===== config.mk =====
export PLATFORM = ihp-sg13g2
export DESIGN_NAME = cdtv_subq_buffer
export DESIGN_NICKNAME = d
export VERILOG_FILES = /design/src/rtl/cdtv_subcode_pkg.sv /design/src/rtl/cdtv_crc16_serial.sv /design/src/rtl/cdtv_subq_buffer.sv
export SDC_FILE = /design/constraint.sdc
export NUM_CORES = 1
export LEC_CHECK = 0
export BUFFER_PORTS_ARGS = -buffer_cell sg13g2_buf_2
export CORE_ASPECT_RATIO = 0.6
export CORE_MARGIN = 20
export CORE_UTILIZATION = 60
export CTS_CLUSTER_DIAMETER = 30
export DETAILED_ROUTE_END_ITERATION = 10
export GPL_TIMING_DRIVEN = 0
export HOLD_SLACK_MARGIN = 0.02
export PLACE_DENSITY = 0.81
export RECOVER_POWER = 25
export SETUP_SLACK_MARGIN = 0.1
export SLEW_MARGIN = 20
export SYNTH_ARGS = -nofsm -noshare
export SYNTH_HDL_FRONTEND = slang
export SYNTH_SLANG_ARGS = --single-unit
export TNS_END_PERCENT = 20

===== constraint.sdc =====
create_clock -name CLK7 -period 1.88 [get_ports CLK7]
set_input_delay 0.094 -clock CLK7 [delete_from_list [all_inputs] [get_ports CLK7]]
set_output_delay 0.094 -clock CLK7 [all_outputs]
set_load 0.02 [all_outputs]

===== src/rtl/cdtv_subcode_pkg.sv =====
`default_nettype none
// ============================================================================
//  Package   : cdtv_subcode_pkg
//  Purpose   : Shared constants, register map, FSM state type and CRC-16
//              step function for the CDTV subcode Q-channel buffer.
//  Revision  : 1.0  initial release
// ============================================================================
package cdtv_subcode_pkg;

  // Frame geometry: 2 sync bytes followed by 96 payload bytes per SCOR.
  localparam int SUB_FRAME_LEN  = 98;
  localparam int SUB_SYNC_BYTES = 2;
  localparam int Q_BITS         = 96;
  localparam int Q_DATA_BITS    = 80;
  localparam int Q_DATA_BYTES   = 10;

  // CCITT polynomial x^16 + x^12 + x^5 + 1.
  localparam logic [15:0] CRC16_POLY = 16'h1021;

  // Host register map.
  localparam logic [3:0] ADDR_STATUS  = 4'd10;
  localparam logic [3:0] ADDR_CRC_CNT = 4'd11;
  localparam logic [3:0] ADDR_FRM_CNT = 4'd12;

  typedef enum logic [1:0] {
    WAIT_SYNC = 2'd0,
    FRAME     = 2'd1,
    CHECK     = 2'd2
  } subq_state_e;

  // One MSB-first shift of the CRC register with input bit din.
  function automatic logic [15:0] crc16_step(input logic [15:0] crc, input logic din);
    logic fb;
    fb = crc[15] ^ din;
    return {crc[14:0], 1'b0} ^ (fb ? CRC16_POLY : 16'h0000);
  endfunction

endpackage
`default_nettype wire


===== src/rtl/cdtv_crc16_serial.sv =====
`default_nettype none
// ============================================================================
//  Module    : cdtv_crc16_serial
//  Purpose   : Bit-serial CRC-16 (x^16+x^12+x^5+1), preset 0x0000, MSB
//              first. clr has priority over en.
//  Revision  : 1.0  initial release
// ============================================================================
module cdtv_crc16_serial
  import cdtv_subcode_pkg::*;
(
  input  logic        clk,
  input  logic        rst_n,
  input  logic        clr,
  input  logic        en,
  input  logic        din,
  output logic [15:0] crc
);

  logic [15:0] crc_q;
  logic [15:0] crc_d;

  // Next CRC value: restart on clr, otherwise advance one bit when enabled.
  always_comb begin
    crc_d = crc_q;
    if (clr) begin
      crc_d = 16'h0000;
    end else if (en) begin
      crc_d = crc16_step(crc_q, din);
    end
  end

  // CRC register.
  always_ff @(posedge clk or negedge rst_n) begin
    if (!rst_n) begin
      crc_q <= 16'h0000;
    end else begin
      crc_q <= crc_d;
    end
  end

  assign crc = crc_q;

endmodule
`default_nettype wire


===== src/rtl/cdtv_subq_buffer.sv =====
`default_nettype none
// ============================================================================
//  Module    : cdtv_subq_buffer
//  Purpose   : Assembles 98-byte subcode frames, extracts the 96 Q bits,
//              checks the Q CRC-16 and keeps the last good 10-byte Q record
//              in a host-readable shadow with status flags and error counts.
//  Config    : SUBQ_IRQ_EN - when defined, INT_n is driven low while
//              Q_READY or FRAME_ERR is set; otherwise INT_n is tied high.
//  Revision  : 1.0  initial release
// ============================================================================
module cdtv_subq_buffer
  import cdtv_subcode_pkg::*;
#(
  parameter int ERRCNT_W    = 8,
  parameter int SYNC_STAGES = 2
)(
  input  logic       CLK7,
  input  logic       IFRST_n,
  input  logic       SCOR,
  input  logic       SUB_STB,
  input  logic [7:0] SUB,
  input  logic       RD_STB,
  input  logic [3:0] RD_ADDR,
  output logic [7:0] RD_DATA,
  output logic       Q_READY,
  output logic       INT_n
);

  localparam logic [6:0] FIRST_Q_BYTE  = 7'(SUB_SYNC_BYTES);
  localparam logic [6:0] LAST_CRC_BYTE = 7'(SUB_SYNC_BYTES + Q_DATA_BITS - 1);
  localparam logic [6:0] LAST_BYTE     = 7'(SUB_FRAME_LEN - 1);
  localparam logic [ERRCNT_W-1:0] CNT_ONE = {{(ERRCNT_W-1){1'b0}}, 1'b1};

  // Only the Q bit of each subcode byte is consumed.
  logic sub_unused;
  assign sub_unused = ^{SUB[7], SUB[5:0]};

  // ---------------------------------------------------------------- state
  logic [SYNC_STAGES-1:0] scor_sync_q, scor_sync_d;
  logic [SYNC_STAGES-1:0] stb_sync_q,  stb_sync_d;
  logic                   scor_prev_q, scor_prev_d;
  logic                   stb_prev_q,  stb_prev_d;

  subq_state_e            state_q, state_d;
  logic [6:0]             byte_cnt_q, byte_cnt_d;
  logic [Q_BITS-1:0]      q_shift_q, q_shift_d;
  logic [Q_DATA_BITS-1:0] shadow_q, shadow_d;

  logic                   q_ready_q, q_ready_d;
  logic                   overrun_q, overrun_d;
  logic                   frame_err_q, frame_err_d;
  logic                   crc_err_q, crc_err_d;
  logic [ERRCNT_W-1:0]    crc_err_cnt_q, crc_err_cnt_d;
  logic [ERRCNT_W-1:0]    frm_err_cnt_q, frm_err_cnt_d;
  logic [7:0]             rd_data_q, rd_data_d;

  logic                   scor_pulse, stb_pulse;
  logic                   crc_clr, crc_en;
  logic                   check_pass, check_fail, frame_err_set;
  logic                   status_rd;
  logic [15:0]            crc_val;

  // Synchroniser chains and edge detection for the two async strobes.
  always_comb begin
    scor_sync_d = {scor_sync_q[SYNC_STAGES-2:0], SCOR};
    stb_sync_d  = {stb_sync_q[SYNC_STAGES-2:0], SUB_STB};
    scor_prev_d = scor_sync_q[SYNC_STAGES-1];
    stb_prev_d  = stb_sync_q[SYNC_STAGES-1];
    scor_pulse  = scor_sync_q[SYNC_STAGES-1] & ~scor_prev_q;
    stb_pulse   = stb_sync_q[SYNC_STAGES-1] & ~stb_prev_q;
  end

  // Frame assembly FSM: byte counting, Q-bit capture and CRC feed.
  // A SCOR pulse always restarts the frame; a byte strobe in the same
  // cycle becomes byte 0 of the new frame.
  always_comb begin
    state_d       = state_q;
    byte_cnt_d    = byte_cnt_q;
    q_shift_d     = q_shift_q;
    crc_clr       = 1'b0;
    crc_en        = 1'b0;
    check_pass    = 1'b0;
    check_fail    = 1'b0;
    frame_err_set = 1'b0;
    case (state_q)
      WAIT_SYNC: begin
        if (scor_pulse) begin
          state_d    = FRAME;
          crc_clr    = 1'b1;
          byte_cnt_d = stb_pulse ? 7'd1 : 7'd0;
        end
      end
      FRAME: begin
        if (scor_pulse) begin
          frame_err_set = 1'b1;
          crc_clr       = 1'b1;
          byte_cnt_d    = stb_pulse ? 7'd1 : 7'd0;
        end else if (stb_pulse) begin
          if (byte_cnt_q >= FIRST_Q_BYTE) begin
            q_shift_d = {q_shift_q[Q_BITS-2:0], SUB[6]};
            crc_en    = (byte_cnt_q <= LAST_CRC_BYTE);
          end
          byte_cnt_d = byte_cnt_q + 7'd1;
          if (byte_cnt_q == LAST_BYTE) begin
            state_d = CHECK;
          end
        end
      end
      CHECK: begin
        if (crc_val == ~q_shift_q[15:0]) begin
          check_pass = 1'b1;
        end else begin
          check_fail = 1'b1;
        end
        state_d = WAIT_SYNC;
        // Do not lose a SCOR that lands in the single CHECK cycle.
        if (scor_pulse) begin
          state_d    = FRAME;
          crc_clr    = 1'b1;
          byte_cnt_d = stb_pulse ? 7'd1 : 7'd0;
        end
      end
      default: begin
        state_d = WAIT_SYNC;
      end
    endcase
  end

  cdtv_crc16_serial u_crc (
    .clk   (CLK7),
    .rst_n (IFRST_n),
    .clr   (crc_clr),
    .en    (crc_en),
    .din   (SUB[6]),
    .crc   (crc_val)
  );

  // Status flags, shadow update and saturating error counters.
  // A status read clears the flags, but a same-cycle set wins.
  always_comb begin
    status_rd     = RD_STB && (RD_ADDR == ADDR_STATUS);
    q_ready_d     = status_rd ? 1'b0 : q_ready_q;
    overrun_d     = status_rd ? 1'b0 : overrun_q;
    frame_err_d   = status_rd ? 1'b0 : frame_err_q;
    crc_err_d     = status_rd ? 1'b0 : crc_err_q;
    shadow_d      = shadow_q;
    crc_err_cnt_d = crc_err_cnt_q;
    frm_err_cnt_d = frm_err_cnt_q;
    if (check_pass) begin
      shadow_d  = q_shift_q[Q_BITS-1:Q_BITS-Q_DATA_BITS];
      overrun_d = q_ready_q;
      q_ready_d = 1'b1;
    end
    if (check_fail) begin
      crc_err_d = 1'b1;
      if (crc_err_cnt_q != {ERRCNT_W{1'b1}}) begin
        crc_err_cnt_d = crc_err_cnt_q + CNT_ONE;
      end
    end
    if (frame_err_set) begin
      frame_err_d = 1'b1;
      if (frm_err_cnt_q != {ERRCNT_W{1'b1}}) begin
        frm_err_cnt_d = frm_err_cnt_q + CNT_ONE;
      end
    end
  end

  // Host read mux; the result is registered and held between strobes.
  always_comb begin
    rd_data_d = rd_data_q;
    if (RD_STB) begin
      rd_data_d = 8'h00;
      for (int i = 0; i < Q_DATA_BYTES; i++) begin
        if (RD_ADDR == 4'(i)) begin
          rd_data_d = shadow_q[(Q_DATA_BITS-1) - 8*i -: 8];
        end
      end
      if (RD_ADDR == ADDR_STATUS) begin
        rd_data_d = {4'b0000, overrun_q, frame_err_q, crc_err_q, q_ready_q};
      end
      if (RD_ADDR == ADDR_CRC_CNT) begin
        rd_data_d = 8'(crc_err_cnt_q);
      end
      if (RD_ADDR == ADDR_FRM_CNT) begin
        rd_data_d = 8'(frm_err_cnt_q);
      end
    end
  end

  // All block state registers.
  always_ff @(posedge CLK7 or negedge IFRST_n) begin
    if (!IFRST_n) begin
      scor_sync_q   <= '0;
      stb_sync_q    <= '0;
      scor_prev_q   <= 1'b0;
      stb_prev_q    <= 1'b0;
      state_q       <= WAIT_SYNC;
      byte_cnt_q    <= 7'd0;
      q_shift_q     <= '0;
      shadow_q      <= '0;
      q_ready_q     <= 1'b0;
      overrun_q     <= 1'b0;
      frame_err_q   <= 1'b0;
      crc_err_q     <= 1'b0;
      crc_err_cnt_q <= '0;
      frm_err_cnt_q <= '0;
      rd_data_q     <= 8'h00;
    end else begin
      scor_sync_q   <= scor_sync_d;
      stb_sync_q    <= stb_sync_d;
      scor_prev_q   <= scor_prev_d;
      stb_prev_q    <= stb_prev_d;
      state_q       <= state_d;
      byte_cnt_q    <= byte_cnt_d;
      q_shift_q     <= q_shift_d;
      shadow_q      <= shadow_d;
      q_ready_q     <= q_ready_d;
      overrun_q     <= overrun_d;
      frame_err_q   <= frame_err_d;
      crc_err_q     <= crc_err_d;
      crc_err_cnt_q <= crc_err_cnt_d;
      frm_err_cnt_q <= frm_err_cnt_d;
      rd_data_q     <= rd_data_d;
    end
  end

  assign RD_DATA = rd_data_q;
  assign Q_READY = q_ready_q;

`ifdef SUBQ_IRQ_EN
  logic int_n_q, int_n_d;

  // Interrupt request: asserted while a new record or framing error is pending.
  always_comb begin
    int_n_d = ~(q_ready_d | frame_err_d);
  end

  // Registered interrupt output.
  always_ff @(posedge CLK7 or negedge IFRST_n) begin
    if (!IFRST_n) begin
      int_n_q <= 1'b1;
    end else begin
      int_n_q <= int_n_d;
    end
  end

  assign INT_n = int_n_q;
`else
  assign INT_n = 1'b1;
`endif

endmodule
`default_nettype wire


======== Yosys cells after proc, flatten, opt, wreduce, memory -nomap -nowiden ========
Cells that the tools add are included.
cells by class
  add/subtract/negate cells ............... 3
  order comparisons ....................... 2
  equal/unequal tests ..................... 24
  muxes and demuxes ....................... 43
  bitwise operators ....................... 8
  reduce and logical (&&, ||, !) cells .... 15
operator list
  kind                                                                                  number
  8-bit 2-to-1 mux                                                                      13
  16-bit 2-to-1 mux                                                                     2
  7-bit 2-to-1 mux                                                                      3
  4-bit == test (second input constant)                                                 5
  1-bit 2-to-1 mux                                                                      18
  8-bit by 1-bit adder with 8-bit output (second input constant)                        2
  16-bit == test                                                                        1
  4-bit by 3-bit == test with 1-bit output (second input constant)                      4
  8-bit inequality test (second input constant)                                         2
  16-bit inverter                                                                       1
  16-bit bitwise XOR                                                                    1
  7-bit one-hot mux with 2 select lines                                                 1
  13-bit 2-to-1 mux                                                                     1
  2-bit nonzero test                                                                    5
  4-bit by 2-bit == test with 1-bit output (second input constant)                      2
  2-bit 2-to-1 mux                                                                      4
  2-bit inequality test (second input constant)                                         4
  4-bit AND reduction                                                                   2
  7-bit by 1-bit adder with 7-bit output (second input constant)                        1
  7-bit == test (second input constant)                                                 1
  7-bit by 2-bit greater-or-equal comparator with 1-bit output (second input constant)  1
  7-bit <= comparator (second input constant)                                           1
  2-bit one-hot mux with 3 select lines                                                 1
  4-bit by 1-bit == test with 1-bit output (second input constant)                      1
  other kinds (14)                                                                      18
storage, ports and cells
  flip-flop bits (word level) ............. 235
  input port bits ......................... 17
  word-level logic and storage cells ...... 111

======== Longest topological paths before layout ========
  word-level depth ........................ 14
  gate-level depth with buffers ........... 8

======== Modules after synthesis ========
Synthesis repeated with hierarchy kept, for this count alone.
second synthesis, totals
  cells, all modules ...................... 817
  area total of the unflattened synthesis .. 19,164.7 um2
by module, submodules not included
  module             instances  cells each  area an instance (um2)  seq. area each (um2)
  cdtv_subq_buffer   1          744         17,863.8                10,728.5
  cdtv_crc16_serial  1          73          1,300.9                 783.8

======== Least setup slack after synthesis ========
No wires, ideal clock.
  path kind ............................... register to register
  start point ............................. reg u_crc.crc_q[11], in the netlist u_crc.crc[11]
  end point ............................... reg overrun_q
  data arrival time ....................... 1.290 ns
  data required time ...................... 1.758 ns
  setup slack ............................. 0.467 ns
  stages on the path, launching flop included .. 8
  buffers on the path ..................... 2
  clock period less this slack ............ 1.413 ns
  cell sequence ........................... dfrbpq_1 xor2_1 nand4_1 nor4_2 nor2b_2 buf_16 buf_16 mux2_1
between the ends
  longest elaborated chain between the ends .. 4
  elaborated cells on any way between the ends .. 5
RTL lines
  what                                                           RTL line                 RTL
  start: declaration                                             cdtv_crc16_serial.sv:19  logic [15:0] crc_q;
  start signal: assignment                                       cdtv_crc16_serial.sv:37  crc_q <= crc_d;
  16-bit == test (*)                                             cdtv_subq_buffer.sv:110  if (crc_val == ~q_shift_q[15:0]) begin
  1-bit 2-to-1 mux (*)                                           cdtv_subq_buffer.sv:110
  1-bit 2-to-1 mux (*)                                           cdtv_subq_buffer.sv:85   case (state_q)
  1-bit 2-to-1 mux / 2-bit nonzero test (equally long branches)  -
  end signal: assignment                                         cdtv_subq_buffer.sv:218  overrun_q <= overrun_d;
  end: declaration                                               cdtv_subq_buffer.sv:50   logic overrun_q, overrun_d;
Every way passes the cells marked *; elsewhere a longest branch is shown, timed or not.
A chain may end at the register's enable or synchronous reset.

======== Worst setup path in the final report ========
  start point ............................. reg q_shift_q[10]
  end point ............................... reg shadow_q[67]
between the ends
  longest elaborated chain between the ends .. 4
RTL lines
  what                      RTL line                 RTL
  start: declaration        cdtv_subq_buffer.sv:46   logic [Q_BITS-1:0] q_shift_q, q_shift_d;
  start signal: assignment  cdtv_subq_buffer.sv:215  q_shift_q <= q_shift_d;
  16-bit inverter           cdtv_subq_buffer.sv:110
  16-bit == test            cdtv_subq_buffer.sv:110
  1-bit 2-to-1 mux          cdtv_subq_buffer.sv:110
  1-bit 2-to-1 mux          cdtv_subq_buffer.sv:85
  end signal: assignment    cdtv_subq_buffer.sv:216  shadow_q <= shadow_d;
  end: declaration          cdtv_subq_buffer.sv:47   logic [Q_DATA_BITS-1:0] shadow_q, shadow_d;
Every way passes these cells.

==> flow_summary.json <==
{
  "antenna_diodes": 0,
  "grt_max_degree": 9,
  "detailroute.via_count": 7020,
  "drt_iter0_drc": 588,
  "clock_sink_count": 235,
  "yosys.area_share.xor_xnor_pct": 2.76,
  "cts_buffers": 47,
  "p_leak_nw": 708,
  "netlist_top_cells_area": "dfrbpq_1 61%, mux2_1 18%, buf_16 2.2%, nand2_1 2.0%, nand3_1 1.9%",
  "min_path_cells": 0,
  "share_of_the_core_filled_with_cells_pct": 73.6,
  "grt_use_metal3_pct": 16.3,
  "route.final.wire_length_um": 35000,
  "layout_min_cycle_time_ns": 1.72,
  "place.port_buffers": 14,
  "finalHoldViolations": 0,
  "cts_max_level": 3,
  "ys.warnings.count": 1,
  "crit-reg2reg-launch": "q_shift_q[10]",
  "floorplan.io_pins": 27,
  "number_of_antenna_violations_at_the_first_check_in_global_routing": 0,
  "regToRegSetupSlack_ns": 0.16,
  "critical-path-max-stage-delay_ns": 0.23,
  "clkLatencyLatePin_ns": 0.30,
  "cp_num_buf_inv": 5,
  "design.final.nets": 969,
  "setup_slack_ns": 0.158,
  "seq_area_frac_synth_pct": 60.8,
  "synth_cell_type_count": 33,
  "grt_first_pass_wirelength_um": 53400,
  "maxClockFrequency_mhz": 581,
  "metal4_usage_pct": 0.323,
  "report.final.setup_viol": 0,
  "slew_violations": 0,
  "number_of_max_fanout_violations_in_the_final_report": 0,
  "synth.top_cells.by_count": "235 x dfrbpq_1, 185 x mux2_1, 53 x nand2_1",
  "grt_util_all_layers_pct": 9.56,
  "drive_above_1_share_pct": 12.2,
  "placeableCoreArea_um2": 30300,
  "routing_usage_on_metal2_pct": 21.8,
  "rows": 35,
  "power.ir.vdd_worst_mv": 5.27,
  "startpoint_type": "flip-flop",
  "min_from": "stb_sync_q[0]",
  "post-synth-top-area-fraction_pct": 60.8,
  "hold_slack_ns": 0.191,
  "grt_overflow": 0,
  "power_density_normalized_to_cell_area_nw_per_um2": 595,
  "muxShareOfSynthArea_pct": 18.6,
  "worst_hold_end": "stb_sync_q[1]",
  "drcViolationCount": 0,
  "grt_pass1_vias": 7288,
  "crit_path_dat_ns": 1.90,
  "cp_delay_by_family_top": "buffers and inverters",
  "worst-slew-pin-transition_ns": 0.407,
  "top_usage_layer": "Metal2",
  "synth.ff_latch_count": 235,
  "design_power_total_mw": 13.3,
  "maxCapViolations": 0,
  "cpMostUsedCell": "buf_16",
  "floorplan.initialDensity_pct": 62.5,
  "area.growth.synth_to_final_pct": 17.9,
  "synth_flop_cell": "dfrbpq_1",
  "ff2ff_path_depth": 10,
  "syn-num-nets": 820,
  "cts-root-buf": "buf_8",
  "postLayoutCellArea_um2": 22300,
  "syn_inst": 803,
  "detail_route.wl_per_cell_um": 35.7,
  "clockBufferDepth": 3,
  "post-synth-top-count-cell": "dfrbpq_1",
  "worst_setup_hold_path_clk_slew_ns": 0.02,
  "num_tap_cells": 0,
  "design.die.area_um2": 47800,
  "cp_max_fo": 8,
  "die-height_um": 178,
  "crit-reg2reg-capture": "shadow_q[67]",
  "outcome": "complete, no violations",
  "synth_comb_area_leader": "multiplexers",
  "netlist_area_before_placement_um2": 18900,
  "placed_cell_area_um2": 19600,
  "worstSetupEndpointType": "flip-flop",
  "die_w_um": 269,
  "fillCellCount": 1091,
  "detailedRoute.firstPassIterationCount": 5,
  "synth_largest_area_cell": "dfrbpq_1",
  "rsz0062_at_grt": "true",
  "cts_tree": "built",
  "register_area_um2": 11500,
  "postSynthAreaPerCell_um2": 23.6,
  "dpl_worst_slack_ns": -0.718,
  "timing.critical_path.cells": "xor2_1 > nand4_1 > nor4_2 > buf_2 > nor2b_2 > buf_16 > buf_16 > buf_16 > buf_2 > mux2_1",
  "post-route-period-util_pct": 91.6,
  "place_congestion": 0.562,
  "dp.final_hpwl_um": 25800,
  "hold_path.class": "flip-flop to flip-flop",
  "combined_area_of_the_multi_input_logic_cells_um2": 6590,
  "synth_compound_area_share_pct": 4.79,
  "critical_path_required_ns": 2.06,
  "vias_per_cell": 7.17,
  "post_drt_antenna_nets": 0,
  "crit_path_top_delay_cell": "dfrbpq_1",
  "synth_simple_gate_area_share_pct": 8.65,
  "critical_path_class": "flip-flop to flip-flop",
  "slew-limit-headroom_pct": 83.8,
  "worst_clock_skew_ns": 0.00845
}
[registers in the layout, summed over array words and instances (netlist names)]
signal	cells
Q_READY	1
RD_DATA	8
byte_cnt_q	7
crc_err_cnt_q	8
crc_err_q	1
frame_err_q	1
frm_err_cnt_q	8
overrun_q	1
q_shift_q	96
scor_prev_q	1
scor_sync_q	2
shadow_q	80
state_q	2
stb_prev_q	1
stb_sync_q	2
u_crc.crc	16
[worst register-to-register path, stage delays in order, from the launching register on]
cell      delay (ns)
dfrbpq_1        0.23
xor2_1          0.14
nand4_1         0.17
nor4_2          0.19
buf_2           0.12
nor2b_2         0.14
buf_16          0.11
buf_16          0.09
buf_16          0.08
buf_2           0.14
mux2_1          0.20
[cell families (layout without fill, tap and decap cells)]
group,Yosys count,after routing
flops,235,235
other cells,1,1
mux,190,190
xor+xnor,36,36
compound gates,86,86
simple gates,186,186
buf+inv,69,245
[area by class of cell]
cell class / count / area share (%)
Sequential cell: 235 / 51.6
Multi-Input combinational cell: 498 / 29.5
Clock buffer: 60 / 10.5
Timing Repair Buffer: 100 / 4.03
Buffer: 48 / 3.21
Inverter: 21 / 0.512
Clock inverter: 16 / 0.504
Tie cell: 1 / 0.0325
[worst max-delay path by stage]
stage / from / end / slack [ns] / depth (start not counted)
finish: q_shift_q[10] / shadow_q[67] / 0.16 / 10
global route: q_shift_q[0] / shadow_q[73] / 0.08 / 10
CTS: byte_cnt_q[1] / q_shift_q[83] / 0.08 / 9
detailed placement: q_shift_q[2] / shadow_q[4] / -0.72 / 10
global placement: IFRST_n / shadow_q[8] / -1.12 / 1
floorplan: u_crc.crc[11] / overrun_q / 0.47 / 7
[stage by stage]
stage          TNS, ns  std cells
6_report             0        979
5_1_grt              0        979
4_1_cts              0        978
3_5_place_dp    -36.87        896
3_3_place_gp   -243.93        817
2_1_floorplan        0        803
[routing by layer]
metal | vias up | routed length, µm
Metal1 | 3355 | -
Metal2 | 3312 | 16300
Metal3 | 318 | 16400
Metal4 | 35 | 1610
Metal5 | - | 634
[power breakdown]
part / total (mW) / switching (mW) / internal [mW]
Combinational: 0.497 / 0.281 / 0.216
Sequential: 7.05 / 0.0986 / 6.95
Clock: 5.72 / 1.71 / 4.01
Total: 13.3 / 2.09 / 11.2
[placed cells by master, fill, tap and decap left out, types with 5 or more instances in the layout]
| cell | instances |
|---|---|
| buf_2 | 25 |
| nor2b_1 | 18 |
| nand2_1 | 53 |
| nand3_1 | 39 |
| buf_16 | 53 |
| a21o_1 | 8 |
| nor2_1 | 20 |
| nor3_1 | 11 |
| inv_1 | 29 |
| a21oi_1 | 16 |
| inv_2 | 5 |
| xor2_1 | 24 |
| nor4_1 | 7 |
| buf_1 | 102 |
| dfrbpq_1 | 233 |
| a22oi_1 | 21 |
| mux2_1 | 185 |
| and2_1 | 11 |
| a221oi_1 | 11 |
| o21ai_1 | 30 |
| nand4_1 | 8 |
| nand3b_1 | 6 |
| buf_8 | 20 |
| xnor2_1 | 12 |
[timing repair]
item                                    4_1_cts  5_1_grt
endpoints found under the hold margin         4        0
cloned                                        0        0
endpoints found under the setup margin       94       96
hold buffers                                  4        0
setup buffers                                 2        1
pin swaps                                     3        4
resized for setup                            14       14
(Power assumes the default switching activity.)
